<file path="src/rtl/mux_nto1_stream.sv">
// mux_nto1_stream: N-to-1 valid/ready stream mux with fixed or round-robin selection and a registered output
module mux_nto1_stream #(
    parameter int N = 4,
    parameter int W = 8,
    localparam int S = (N > 1) ? $clog2(N) : 1
) (
    input  logic           clk_in,
    input  logic           rst_in,
    input  logic           mode_in,
    input  logic [S-1:0]   sel_in,
    input  logic [N*W-1:0] d_in,
    input  logic [N-1:0]   valid_in,
    output logic [N-1:0]   ready_out,
    output logic [W-1:0]   y_out,
    output logic           y_valid_out,
    input  logic           y_ready_in,
    output logic [S-1:0]   ch_out,
    output logic           sel_err_out
);
    localparam logic [2**S-1:0] SEL_MASK = {(2**S){1'b1}} >> (2**S - N);
    logic [S-1:0] ptr, k, idx;
    logic gnt, accept, xfer, sel_ok;
    assign accept = !y_valid_out || y_ready_in;
    assign sel_ok = SEL_MASK[sel_in];
    always_comb begin
        k = sel_ok ? sel_in : '0;
        gnt = sel_ok;
        idx = '0;
        if (mode_in) begin
            k = '0;
            gnt = 1'b0;
            for (int j = N - 1; j >= 0; j--) begin
                idx = S'((int'(ptr) + j) % N);
                if (valid_in[idx]) begin
                    k = idx;
                    gnt = 1'b1;
                end
            end
        end
    end
    assign xfer = accept && gnt && valid_in[k];
    assign ready_out = (accept && gnt && !rst_in) ? N'(1) << k : '0;
    always_ff @(posedge clk_in or posedge rst_in) begin
        if (rst_in) begin
            ptr <= '0;
            y_out <= '0;
            ch_out <= '0;
            y_valid_out <= 1'b0;
            sel_err_out <= 1'b0;
        end else begin
            if (!mode_in && !sel_ok) sel_err_out <= 1'b1;
            if (xfer && mode_in) ptr <= (int'(k) == N - 1) ? '0 : k + 1'b1;
            if (accept) begin
                y_valid_out <= xfer;
                if (xfer) begin
                    y_out <= d_in[int'(k)*W +: W];
                    ch_out <= k;
                end
            end
        end
    end
endmodule
</file>
<file path="config.mk">
export PLATFORM = ihp-sg13g2
export DESIGN_NAME = mux_nto1_stream
export DESIGN_NICKNAME = d
export VERILOG_FILES = /design/src/rtl/mux_nto1_stream.sv
export SDC_FILE = /design/constraint.sdc
export NUM_CORES = 1
export LEC_CHECK = 0
export BUFFER_PORTS_ARGS = -buffer_cell sg13g2_buf_2
export CAP_MARGIN = 0
export CELL_PAD_IN_SITES_DETAIL_PLACEMENT = 0
export CELL_PAD_IN_SITES_GLOBAL_PLACEMENT = 1
export CORE_UTILIZATION = 37
export DETAILED_ROUTE_END_ITERATION = 8
export PLACE_DENSITY = 0.82
export SLEW_MARGIN = 20
export SYNTH_ARGS = -nofsm -noshare
export SYNTH_HDL_FRONTEND = slang
export SYNTH_SLANG_ARGS = --single-unit
</file>
<file path="constraint.sdc">
create_clock -name clk_in -period 1.6 [get_ports clk_in]
set_input_delay 0.08 -clock clk_in [delete_from_list [all_inputs] [get_ports clk_in]]
set_output_delay 0.08 -clock clk_in [all_outputs]
set_load 0.05 [all_outputs]
</file>
# ---- After elaboration in Yosys (flattened, before gate mapping)
# Index checks and enable logic that the tools add are counted.
dict set report word_totals {
  ram_bits 0
  ff_bits 14
  mem_count 0
  mem_bits_ro 0
  word_cells 54
  latch_bits 0
}
dict set report classes {
  n_addsub 4
  multipliers 0
  shift 2
  reduce_logical 11
  n_bitwise 0
  order_cmp 6
  n_mux 25
  eq_ne 1
  div_mod_pow 0
}
# cell n
set op_table {}
lappend op_table {{indexed part select 32 x 6 -> 8 bit} 1}
lappend op_table {{less-than comparator 2 x 3 -> 1 bit, second input constant} 6}
lappend op_table {{two-way mux 2 bit} 7}
lappend op_table {{binary-select mux 1 bit (select 2 bit)} 6}
lappend op_table {{two-way mux 1 bit} 11}
lappend op_table {{logical AND 1 bit} 5}
lappend op_table {{adder 2 x 1 -> 2 bit, second input constant} 2}
lappend op_table {{adder 2 bit, second input constant} 2}
lappend op_table {{zero test 1 bit} 4}
lappend op_table {{two-way mux 4 bit} 1}
lappend op_table {{<< shifter 1 x 2 -> 4 bit, first input constant} 1}
lappend op_table {{equality test 2 x 1 -> 1 bit, second input constant} 1}
lappend op_table {{AND reduction 2 bit} 1}
lappend op_table {{logical OR 1 bit} 1}

# ---- Longest topological paths before layout
# Gate-level depths: netlist of run 1.
dict set report logic_depth {
  ltp_word 12
  depth_mapped 9
}

# ---- Least setup slack after synthesis of run 1
# No wires, ideal clock.
dict set report synth_path {
  path_type {reg-to-output}
  from {reg ptr[1]}
  to {out ready_out[2]}
  t_arrival_ps 1423
  t_required_ps 1520
  stages_incl_launch_ff 9
  path_slack_ps 97
  cell_sequence {dfrbpq_1 buf_2 a21oi_1 a221oi_1 a21o_1 buf_4 buf_2 inv_1 nor3_1}
}
dict set report synth_via {
  elab_chain_cells 11
}
# element line
set synth_rtl {}
lappend synth_rtl {{start, declared} 21} ;# logic [S-1:0] ptr, k, idx;
lappend synth_rtl {{start signal, assigned} 52} ;# if (xfer && mode_in) ptr <= (int'(k) == N - 1) ? '0 : k + 1'b1;
lappend synth_rtl {{adder 2 bit} 33} ;# idx = S'((int'(ptr) + j) % N);
lappend synth_rtl {{binary-select mux 1 bit (select 2 bit)} 34} ;# if (valid_in[idx]) begin
lappend synth_rtl {{two-way mux 1 bit (implied by the code)} 34}
lappend synth_rtl {{two-way mux 1 bit (4 in a row)} 34}
lappend synth_rtl {{two-way mux 1 bit} 29} ;# if (mode_in) begin
lappend synth_rtl {{logical AND 1 bit (2 in a row)} 42} ;# assign ready_out = (accept && gnt && !rst_in) ? N'(1) << k : '0;
lappend synth_rtl {{two-way mux 4 bit (*)} 42}
lappend synth_rtl {{end, declared} 13} ;# output logic [N-1:0] ready_out,
# Every way passes the cells marked *; elsewhere a longest branch is shown, timed or not. The select of a mux whose other input is x is not followed.

# ---- Worst setup path after layout of run 1
# Ends and elaborated chain as after synthesis.

==> summary.txt, run 1 <==
Run status
  • Status: finished clean

Setup path
  • R2r endpoint: y_out[1]
  • CP Launch Type: register
  • Crit Path Class: reg -> out
  • FF-to-FF Start: ptr[0]
  • CP max FO: 8
  • R2R Setup Slk: 0.09 ns
  • CP arrival: 1.49 ns
  • R2r worst-path depth: 7
  • Req. time, crit path: 1.52 ns
  • Crit end category: output port

Hold path
  • Hold Path Class: in -> reg
  • HP Start: y_ready_in
  • Hold depth: 3
  • Hold Path Sink: y_valid_out

Clock tree
  • Later-pin clock latency in the skew report: 0.18 ns
  • Clk sink count: 13
  • CTS buffer count: 3
  • Root buffer cell: buf_4
  • Clock slew seen by the registers of the worst setup and hold paths: 0.05 ns
  • H-Tree Depth: 1
  • Hold-fix buffers, CTS: 0
  • Bufs on Longest Clock Path: 2
  • CTS tree: done

Final layout
  • Fill cell count: 293
  • Nets: 224
  • Area growth from synthesis to layout: 28.5%
  • Ratio of cells with drive above 1 in the final layout: 37.6%
  • Cell Count, Final, Fillers Out: 181
  • # diodes: 0
  • Final Core Density: 51.6%

Placed design
  • Post-DP HPWL: 4270 µm
  • DP Worst Slack: 0.0201 ns
  • RD Place Congestion: 0.556
  • Cell count after placement: 175
  • IO buf count: 56

Job
  • Max-cap violations: 0

Logic synthesis
  • Synth Instances: 115
  • Syn_area_per_cell: 17.2 µm²
  • Yosys top cell by area: dfrbpq_1
  • Flops & latches, synth: 13
  • Cell Area, Synth: 1980 µm²
  • Top_reg_cell synth: dfrbpq_1
  • Syn Nets: 157
  • Yosys cell types: 30
  • Sequential area share after synthesis: 32.1%
  • Count leader, synth: dfrbpq_1
  • Post-synth top cells: 13 x dfrbpq_1, 12 x mux2_1, 8 x inv_1, 8 x mux4_1
  • Synth warnings: 1
  • Share of the synthesized area in the top cell type: 32.1%
  • Area contributors post-synth: dfrbpq_1 32%, mux4_1 15%, mux2_1 11%

STA
  • Fin crit share: 98.1%
  • Slack of the critical path: 0.0306 ns
  • Least-Margin Pin Slew: 0.209 ns
  • Max-slew headroom: 91.7%
  • Max-fanout violation count: 0
  • Minimum clock period after layout: 1.57 ns
  • RSZ-0062 raised after global routing: yes
  • Fmax achieved: 0.637 GHz
  • Final Hold Fails: 0
  • Final setup vio count: 0
  • Final Max Slew Viols: 0
  • Clock tree skew after final layout: 0.00544 ns

GRT
  • Total GRT Usage: 5.95%
  • Largest net degree at the start of global routing: 9
  • First-pass GRT wire length: 7830 µm
  • Vias in the first global route: 1,163
  • Grt ovf: 0
  • Initial antenna violation count: 0

Power and ir drop
  • Pwr dens: 709 nW/µm²
  • Combinational Power Share: 51.8%
  • Switching share of power: 36.6%
  • Clock share of power: 7.9%
  • Internal: 1.14 mW
  • VDD IR max: 2.80 mV
  • P_leak: 163 nW
  • Sequential share of power: 40.3%
  • Psw: 660 µW

Routing
  • WL/cell: 27.8 µm
  • WL Metal3: 2100 µm
  • Wl on Metal2: 2850 µm
  • Initial DRC count: 74
  • Post-route ant nets: 0
  • Vias: 1,084
  • DRT Pass-1 Iters: 4
  • DRC viols: 0
  • Final WL: 5030 µm
  • Vias per Instance: 5.99
  • WL Metal4: 81 µm

Floorplanning
  • Tapcells: 0
  • Core Box Area: 4930 µm²
  • Starting Density: 40.2%
  • Die ar.: 11,700 µm²
  • Die width: 108 µm
  • Rows: 18
  • Io pins: 58
  • Die height: 108 µm
==> state kept, by name (all words and copies together) (netlist names) <==
| name | cells |
|---|---|
| y_valid_out | 1 |
| y_out | 8 |
| ch_out | 2 |
| ptr | 2 |
==> final cells by class <==
| cell class | count | area (µm²) | share of cell area, % |
|---|---|---|---|
| multi-input cells | 84 | 1160 | 45.5 |
| repair buffers | 71 | 650 | 25.5 |
| flip-flops and latches | 13 | 639 | 25.1 |
| clock buffers | 3 | 43.5 | 1.71 |
| inverters | 8 | 43.5 | 1.71 |
| tie cells | 1 | 7.26 | 0.285 |
| clock inverters | 1 | 5.44 | 0.214 |
==> stage by stage <==
step           area [µm²]  hold slack (ns)  power, mW  setup TNS [ns]
4_1_cts              2530            0.108       1.79               0
2_1_floorplan        1980            0.210       1.42               0
3_3_place_gp         2460            0.298       1.63               0
6_report             2550            0.105       1.80               0
3_5_place_dp         2460            0.294       1.65               0
5_1_grt              2550            0.123       1.89          -0.248
==> per-layer routing <==
layer / vias up / global-route usage (%) / share of wire, %
Metal1: 571 / - / -
Metal2: 496 / 16.2 / 57
Metal3: 17 / 8.62 / 42
Metal4: 0 / 0 / 1.6
Metal5: - / 0 / 0
==> worst max path at each step <==
| stage | from | end | cells after the start |
|---|---|---|---|
| 2_1_floorplan | ptr[1] | ready_out[2] | 8 |
| 3_3_place_gp | ptr[1] | y_out[6] | 7 |
| 3_5_place_dp | ptr[1] | y_out[7] | 7 |
| 4_1_cts | ptr[1] | ready_out[2] | 8 |
| 5_1_grt | ptr[1] | ready_out[2] | 8 |
| 6_report | ptr[1] | ready_out[2] | 8 |
==> cell families after synthesis <==
family | count (synthesis) | synth area share [%]
AOI/OAI and AO/OA | 23 | 12.4
muxes | 20 | 26.4
other | 1 | 0.366
and+or+nand+nor | 40 | 18.7
xor gates and xnor gates | 1 | 0.733
buffers and inverters | 17 | 9.34
DFF | 13 | 32.1
==> critical path, cell delays in order (launching register included) <==
cell	delay, ns
dfrbpq_2	0.23
nand2b_1	0.10
a21o_1	0.12
a221oi_1	0.19
a21o_1	0.17
buf_4	0.16
inv_1	0.06
nor3_1	0.12
buf_4	0.16
==> timing repair <==
action | 4_1_cts | 5_1_grt
pin swaps | 0 | 2
resized for setup | 3 | 5
endpoints found under the setup margin | 3 | 12
setup buffers | 1 | 2
==> cells in the final DEF, fill, tap and decap left out, types with 2 or more instances in the layout <==
cell type  instances
buf_2             57
mux2_1            12
dfrbpq_1          12
buf_1             11
inv_1              9
mux4_1             8
nor3_1             7
o21ai_1            7
nor2b_1            6
a21oi_1            6
nand2_1            6
nor2_1             5
buf_4              5
a22oi_1            4
a221oi_1           4
and2_1             3
nand2b_1           3
a21o_1             2
==> power by group through the flow <==
stage | combinational (mW) | clock, mW | sequential (mW)
4_1_cts | 0.930 | 0.140 | 0.724
5_1_grt | 0.998 | 0.151 | 0.741
2_1_floorplan | 0.506 | 0 | 0.918
3_5_place_dp | 0.917 | 0 | 0.730
3_3_place_gp | 0.904 | 0 | 0.730
6_report | 0.935 | 0.142 | 0.728
Note: power is estimated with default switching activity, not from simulation.
==> inputs of run 2 (changes only) <==
--- a/config.mk
+++ b/config.mk
@@ -12,6 +12,7 @@
 export CORE_UTILIZATION = 37
 export DETAILED_ROUTE_END_ITERATION = 8
 export PLACE_DENSITY = 0.82
+export RECOVER_POWER = 100
 export SLEW_MARGIN = 20
 export SYNTH_ARGS = -nofsm -noshare
 export SYNTH_HDL_FRONTEND = slang
==> run 2 against run 1 <==
Global-route usage is the same. Clock skew shrank 0.00095 ns. First-iteration DRC count grew 15%. Count of clock-buffer cells in the layout is the same. Clock power is essentially flat. Sequential share of layout area grew 0.20 points. Worst hold slack gained 0.00060 ns. Sequential power is essentially flat. Cell count is the same. Largest cell class unchanged.
==> summary.txt, run 2 (synthesis gave the netlist of run 1 again) <==
Run status
  • Status: finished clean

STA
  • Final Max Slew Viols: 0
  • Fmax achieved: 0.637 GHz
  • Final setup vio count: 0
  • RSZ-0062 raised after global routing: yes
  • Least-Margin Pin Slew: 0.242 ns
  • Max-fanout violation count: 0
  • Minimum clock period after layout: 1.57 ns
  • Final Hold Fails: 0
  • Fin crit share: 98.0%
  • Max-slew headroom: 90.4%
  • Clock tree skew after final layout: 0.00449 ns

Placed design
  • RD Place Congestion: 0.556
  • Post-DP Area: 2460 µm²
  • IO buf count: 56
  • Post-DP HPWL: 4270 µm

Floorplanning
  • Core Box Area: 4930 µm²
  • Tapcells: 0
  • Rows: 18
  • Starting Density: 40.2%
  • Io pins: 58
  • Die height: 108 µm
  • Die width: 108 µm
  • Die ar.: 11,700 µm²

Routing
  • Vias per Instance: 6.02
  • Post-route ant nets: 0
  • WL/cell: 27.7 µm
  • DRC viols: 0
  • Initial DRC count: 85
  • DRT Pass-1 Iters: 4
  • Final WL: 5020 µm
  • Vias: 1,090

Clock tree
  • Clock slew seen by the registers of the worst setup and hold paths: 0.05 ns
  • CTS buffer count: 3
  • CTS tree: done
  • Hold-fix buffers, CTS: 0
  • Later-pin clock latency in the skew report: 0.18 ns
  • Bufs on Longest Clock Path: 2
  • Root buffer cell: buf_4
  • Clk sink count: 13
  • H-Tree Depth: 1

Setup path
  • CP max FO: 8
  • Worst setup path start: ptr[1]
  • Crit end category: output port
  • FF-to-FF Start: ptr[0]
  • CP arrival: 1.49 ns
  • Crit Path Class: reg -> out
  • R2r worst-path depth: 7
  • CP Launch Type: register
  • Req. time, crit path: 1.52 ns

Power and ir drop
  • Pwr dens: 701 nW/µm²
  • Combinational Power Share: 51.0%
  • Sequential share of power: 41.0%
  • P_leak: 162 nW
  • Internal: 1.11 mW
  • Switching share of power: 37.1%
  • Clock share of power: 8.0%
  • VDD IR max: 2.86 mV
  • Psw: 657 µW

Final layout
  • Leading cell type in the layout, fill and taps excluded: buf_2
  • Area growth from synthesis to layout: 27.5%
  • Nets: 224
  • Top reg by flops: y_out
  • Biggest regs: y_out (8), ch_out (2), ptr (2)
  • Largest register FFs: 8
  • # diodes: 0
  • Most frequent cells in the layout: 46 x buf_2, 22 x buf_1, 12 x mux2_1, 12 x dfrbpq_1, 9 x inv_1
  • Final Core Density: 51.2%
  • Fin area: 2530 µm²
  • Ratio of cells with drive above 1 in the final layout: 31.5%

Hold path
  • Hold depth: 3
  • Hold Path Class: in -> reg
  • HP Start: y_ready_in

GRT
  • Vias in the first global route: 1,163
  • Largest net degree at the start of global routing: 9
  • Total GRT Usage: 5.95%
  • Grt ovf: 0
  • Initial antenna violation count: 0
  • First-pass GRT wire length: 7830 µm

Job
  • Max-cap violations: 0
run 2: changes by cell type in the layout (fill, tap and decap cells not counted):
cell   previous run  this run
buf_1            11        22
buf_2            57        46
run 2: what timing repair did:
| item | 4_1_cts | 5_1_grt |
|---|---|---|
| resized for setup | 3 | 5 |
| setup buffers | 1 | 2 |
| endpoints found under the setup margin | 3 | 12 |
| pin swaps | 0 | 2 |
| cloned | 0 | 0 |
run 2: final cells by class:
type	count	area, µm²
fill	299	2410
multi-input combinational	84	1160
sequential	13	639
timing repair buffer	71	630
clock buffer	3	43.5
inverter	8	43.5
tie	1	7.26
clock inverter	1	5.44
run 2: metrics by stage:
| stage | TNS (ns) | power [mW] | cells | setup slack [ns] | hold slack (ns) |
|---|---|---|---|---|---|
| after floorplan | 0 | 1.42 | 115 | 0.0968 | 0.210 |
| after global placement | 0 | 1.63 | 175 | 0.0713 | 0.298 |
| after detailed placement | 0 | 1.65 | 175 | 0.0201 | 0.294 |
| after CTS | 0 | 1.79 | 180 | 0.00128 | 0.108 |
| after global routing | -0.248 | 1.86 | 181 | -0.0610 | 0.123 |
| final | 0 | 1.77 | 181 | 0.0313 | 0.106 |
run 2: worst paths after layout:
| kind | slack, ns | end |
|---|---|---|
| min in group asynchronous | 0.26 | ch_out[0] |
| worst max register to register | 0.09 | y_out[0] |
| max in group asynchronous | 1.07 | y_out[1] |
| worst min register to register | 0.32 | y_out[3] |
| worst min-delay path | 0.11 | y_valid_out |
| worst max-delay path | 0.03 | ready_out[2] |
run 2: power groups by stage:
stage               registers [mW]  logic (mW)  clock network [mW]
detailed placement           0.730       0.917                   0
global route                 0.737       0.969               0.151
CTS                          0.724       0.930               0.140
floorplan                    0.918       0.506                   0
global placement             0.730       0.904                   0
finish                       0.725       0.904               0.142
run 2: worst max-delay path: stages, from the launching register on:
cell and delay [ns]:
dfrbpq_2 0.23, nand2b_1 0.10, a21o_1 0.12, a221oi_1 0.19, a21o_1 0.17, buf_4 0.16, inv_1 0.06, nor3_1 0.12
buf_4 0.16
run 2: layer usage:
layer   GRT usage (%)  up-vias  wire, µm
Metal5              0        -         0
Metal4              0        0        73
Metal2           16.2      502      2850
Metal1              -      571         -
Metal3           8.62       17      2100
==> inputs of run 3 (changes only) <==
==> constraint.sdc (replaced) <==
create_clock -name clk_in -period 1.49 [get_ports clk_in]
set_input_delay 0.0745 -clock clk_in [delete_from_list [all_inputs] [get_ports clk_in]]
set_output_delay 0.0745 -clock clk_in [all_outputs]
set_load 0.05 [all_outputs]
==> run 3 against run 2 <==
Clock skew shrank 0.0029 ns. First-iteration DRC count down 9.4%. Largest power group unchanged. Final area rose by 8.6%. Global-route usage is 0.16 points higher. Sequential cell count did not move. Sequential share of layout area fell by 1.9 points. Highest routed layer is now Metal5. Non-clock buffer count grew 10. Power is 16% higher. Critical endpoint is now y_out[0]. Cell count increased by 5.5%. Critical path depth stayed put. Via count up 3.7%.
==> summary.txt, run 3 (synthesis gave the netlist of run 1 again) <==
Clock tree
  • H-Tree Depth: 1
  • CTS buffer count: 3
  • Hold-fix buffers, CTS: 0
  • Clk sink count: 13
  • Bufs on Longest Clock Path: 2
  • Later-pin clock latency in the skew report: 0.18 ns
  • Clock slew seen by the registers of the worst setup and hold paths: 0.05 ns
  • CTS tree: done
  • Root buffer cell: buf_4

Final layout
  • Nets: 234
  • Multi-input logic area: 1170 µm²
  • Leading cell type in the layout, fill and taps excluded: buf_2
  • Area growth from synthesis to layout: 38.5%
  • Most frequent cells in the layout: 44 x buf_2, 27 x buf_1, 12 x mux2_1, 11 x dfrbpq_1
  • Top reg by flops: y_out
  • Ratio of cells with drive above 1 in the final layout: 34.6%
  • # diodes: 0
  • Biggest regs: y_out (8), ch_out (2), ptr (2)
  • Fill cell count: 291
  • Sequential cell area: 640 µm²
  • Largest register FFs: 8
  • Cell Count, Final, Fillers Out: 191

Floorplanning
  • Core Box Area: 4930 µm²
  • Io pins: 58
  • Starting Density: 40.2%
  • Die width: 108 µm
  • Tapcells: 0
  • Die ar.: 11,700 µm²
  • Die height: 108 µm
  • Rows: 18

Job
  • Max-cap violations: 0

GRT
  • Initial antenna violation count: 0
  • Total GRT Usage: 6.11%
  • Vias in the first global route: 1,160
  • First-pass GRT wire length: 8140 µm
  • Largest net degree at the start of global routing: 9
  • Grt ovf: 0

Setup path
  • R2r endpoint: y_out[0]
  • R2R Setup Slk: 0.004 ns
  • Worst path max stage delay: 0.23 ns
  • Top Family by Delay on Critical Path: compound AO/OA/AOI/OAI gates
  • CP arrival: 1.55 ns
  • Critical-path top delay cell: dfrbpq_2
  • CP max FO: 8
  • Crit Path Class: reg -> reg
  • Crit end category: register
  • Crit-path cells: nand2b_1 > a21o_1 > a221oi_1 > buf_1 > a221oi_1 > a221oi_1 > buf_4 > mux2_1
  • R2r worst-path depth: 8
  • CP most frequent cell: a221oi_1
  • Worst Path Buf+Inv: 2
  • CP Launch Type: register
  • Req. time, crit path: 1.55 ns
  • FF-to-FF Start: ptr[1]

Placed design
  • DP Worst Slack: 0.00776 ns
  • IO buf count: 56
  • Post-DP HPWL: 4390 µm
  • Cell count after placement: 175
  • RD Place Congestion: 0.546

Power and ir drop
  • P_leak: 154 nW
  • VDD IR max: 2.33 mV
  • Pwr dens: 750 nW/µm²
  • Total power: 2.06 mW

Hold path
  • Hold Path Sink: y_valid_out
  • HP Start: y_ready_in
  • Hold Path Class: in -> reg
  • Hold depth: 3

STA
  • RSZ-0062 raised after global routing: yes
  • Final setup vio count: 0
  • Final Max Slew Viols: 0
  • Least-Margin Pin Slew: 0.255 ns
  • Post-route setup TNS: 0 ns
  • Minimum clock period after layout: 1.49 ns
  • Fin crit share: 99.7%
  • Max-slew headroom: 89.8%
  • Slack of the critical path: 0.00413 ns
  • Worst hold slack: 0.0969 ns
  • Fmax achieved: 0.673 GHz
  • Max-fanout violation count: 0
  • Clock tree skew after final layout: 0.00163 ns
  • Final Hold Fails: 0

Routing
  • DRT Pass-1 Iters: 4
  • Vias per Instance: 5.92
  • WL/cell: 28.4 µm
  • DRC viols: 0
  • Post-route ant nets: 0
  • Final WL: 5420 µm
  • Vias: 1,130
  • Initial DRC count: 77

Run status
  • Status: finished clean
-- run 3: worst max path at each step --
stage / slack (ns) / end / from / cells past startpoint
finish: 0.004 / y_out[0] / ptr[1] / 8
global route: -0.06 / ready_out[3] / ptr[0] / 8
CTS: 0.002 / ready_out[1] / ptr[1] / 8
detailed placement: 0.008 / y_out[0] / ptr[1] / 8
global placement: 0.06 / y_out[1] / ptr[1] / 8
floorplan: 0.07 / ready_out[1] / ptr[0] / 8
-- run 3: worst reg2reg max path: cells and delay by family (launching register included) --
| family | cells | stage delay [ns] |
|---|---|---|
| AO/OA/AOI/OAI | 4 | 0.56 |
| AND/OR/NAND/NOR | 1 | 0.09 |
| buffers and inverters | 2 | 0.31 |
| multiplexers | 1 | 0.17 |
| flip-flops | 1 | 0.23 |
-- run 3: layout make-up --
type,instances,share of cell area (%)
Sequential cell,13,23.3
Clock buffer,3,1.59
Multi-Input combinational cell,84,42.8
Tie cell,1,0.265
Inverter,8,2.05
Timing Repair Buffer,81,29.8
Clock inverter,1,0.198
-- run 3: metal layers --
layer	track usage [%]	share of wire [%]	wire, µm
Metal2	17.2	60	3280
Metal3	8.41	39	2110
Metal4	0	0.57	31
Metal5	0	0.11	6
-- run 3: stage by stage --
stage / utilization, % / area (µm²)
after floorplan: - / 1990
after global placement: 50.2 / 2480
after detailed placement: 50.2 / 2480
after CTS: 52.6 / 2600
after global routing: 55.6 / 2740
final: 55.6 / 2740
-- run 3: report_power, final --
part           internal [mW]  switching (mW)
combinational          0.524           0.600
clock                 0.0763          0.0751
sequential             0.706          0.0770
total                   1.31           0.752
-- run 3: timing repair --
item / 4_1_cts / 5_1_grt
pin swaps: 3 / 6
setup buffers: 3 / 9
resized for setup: 11 / 14
endpoints found under the setup margin: 9 / 15
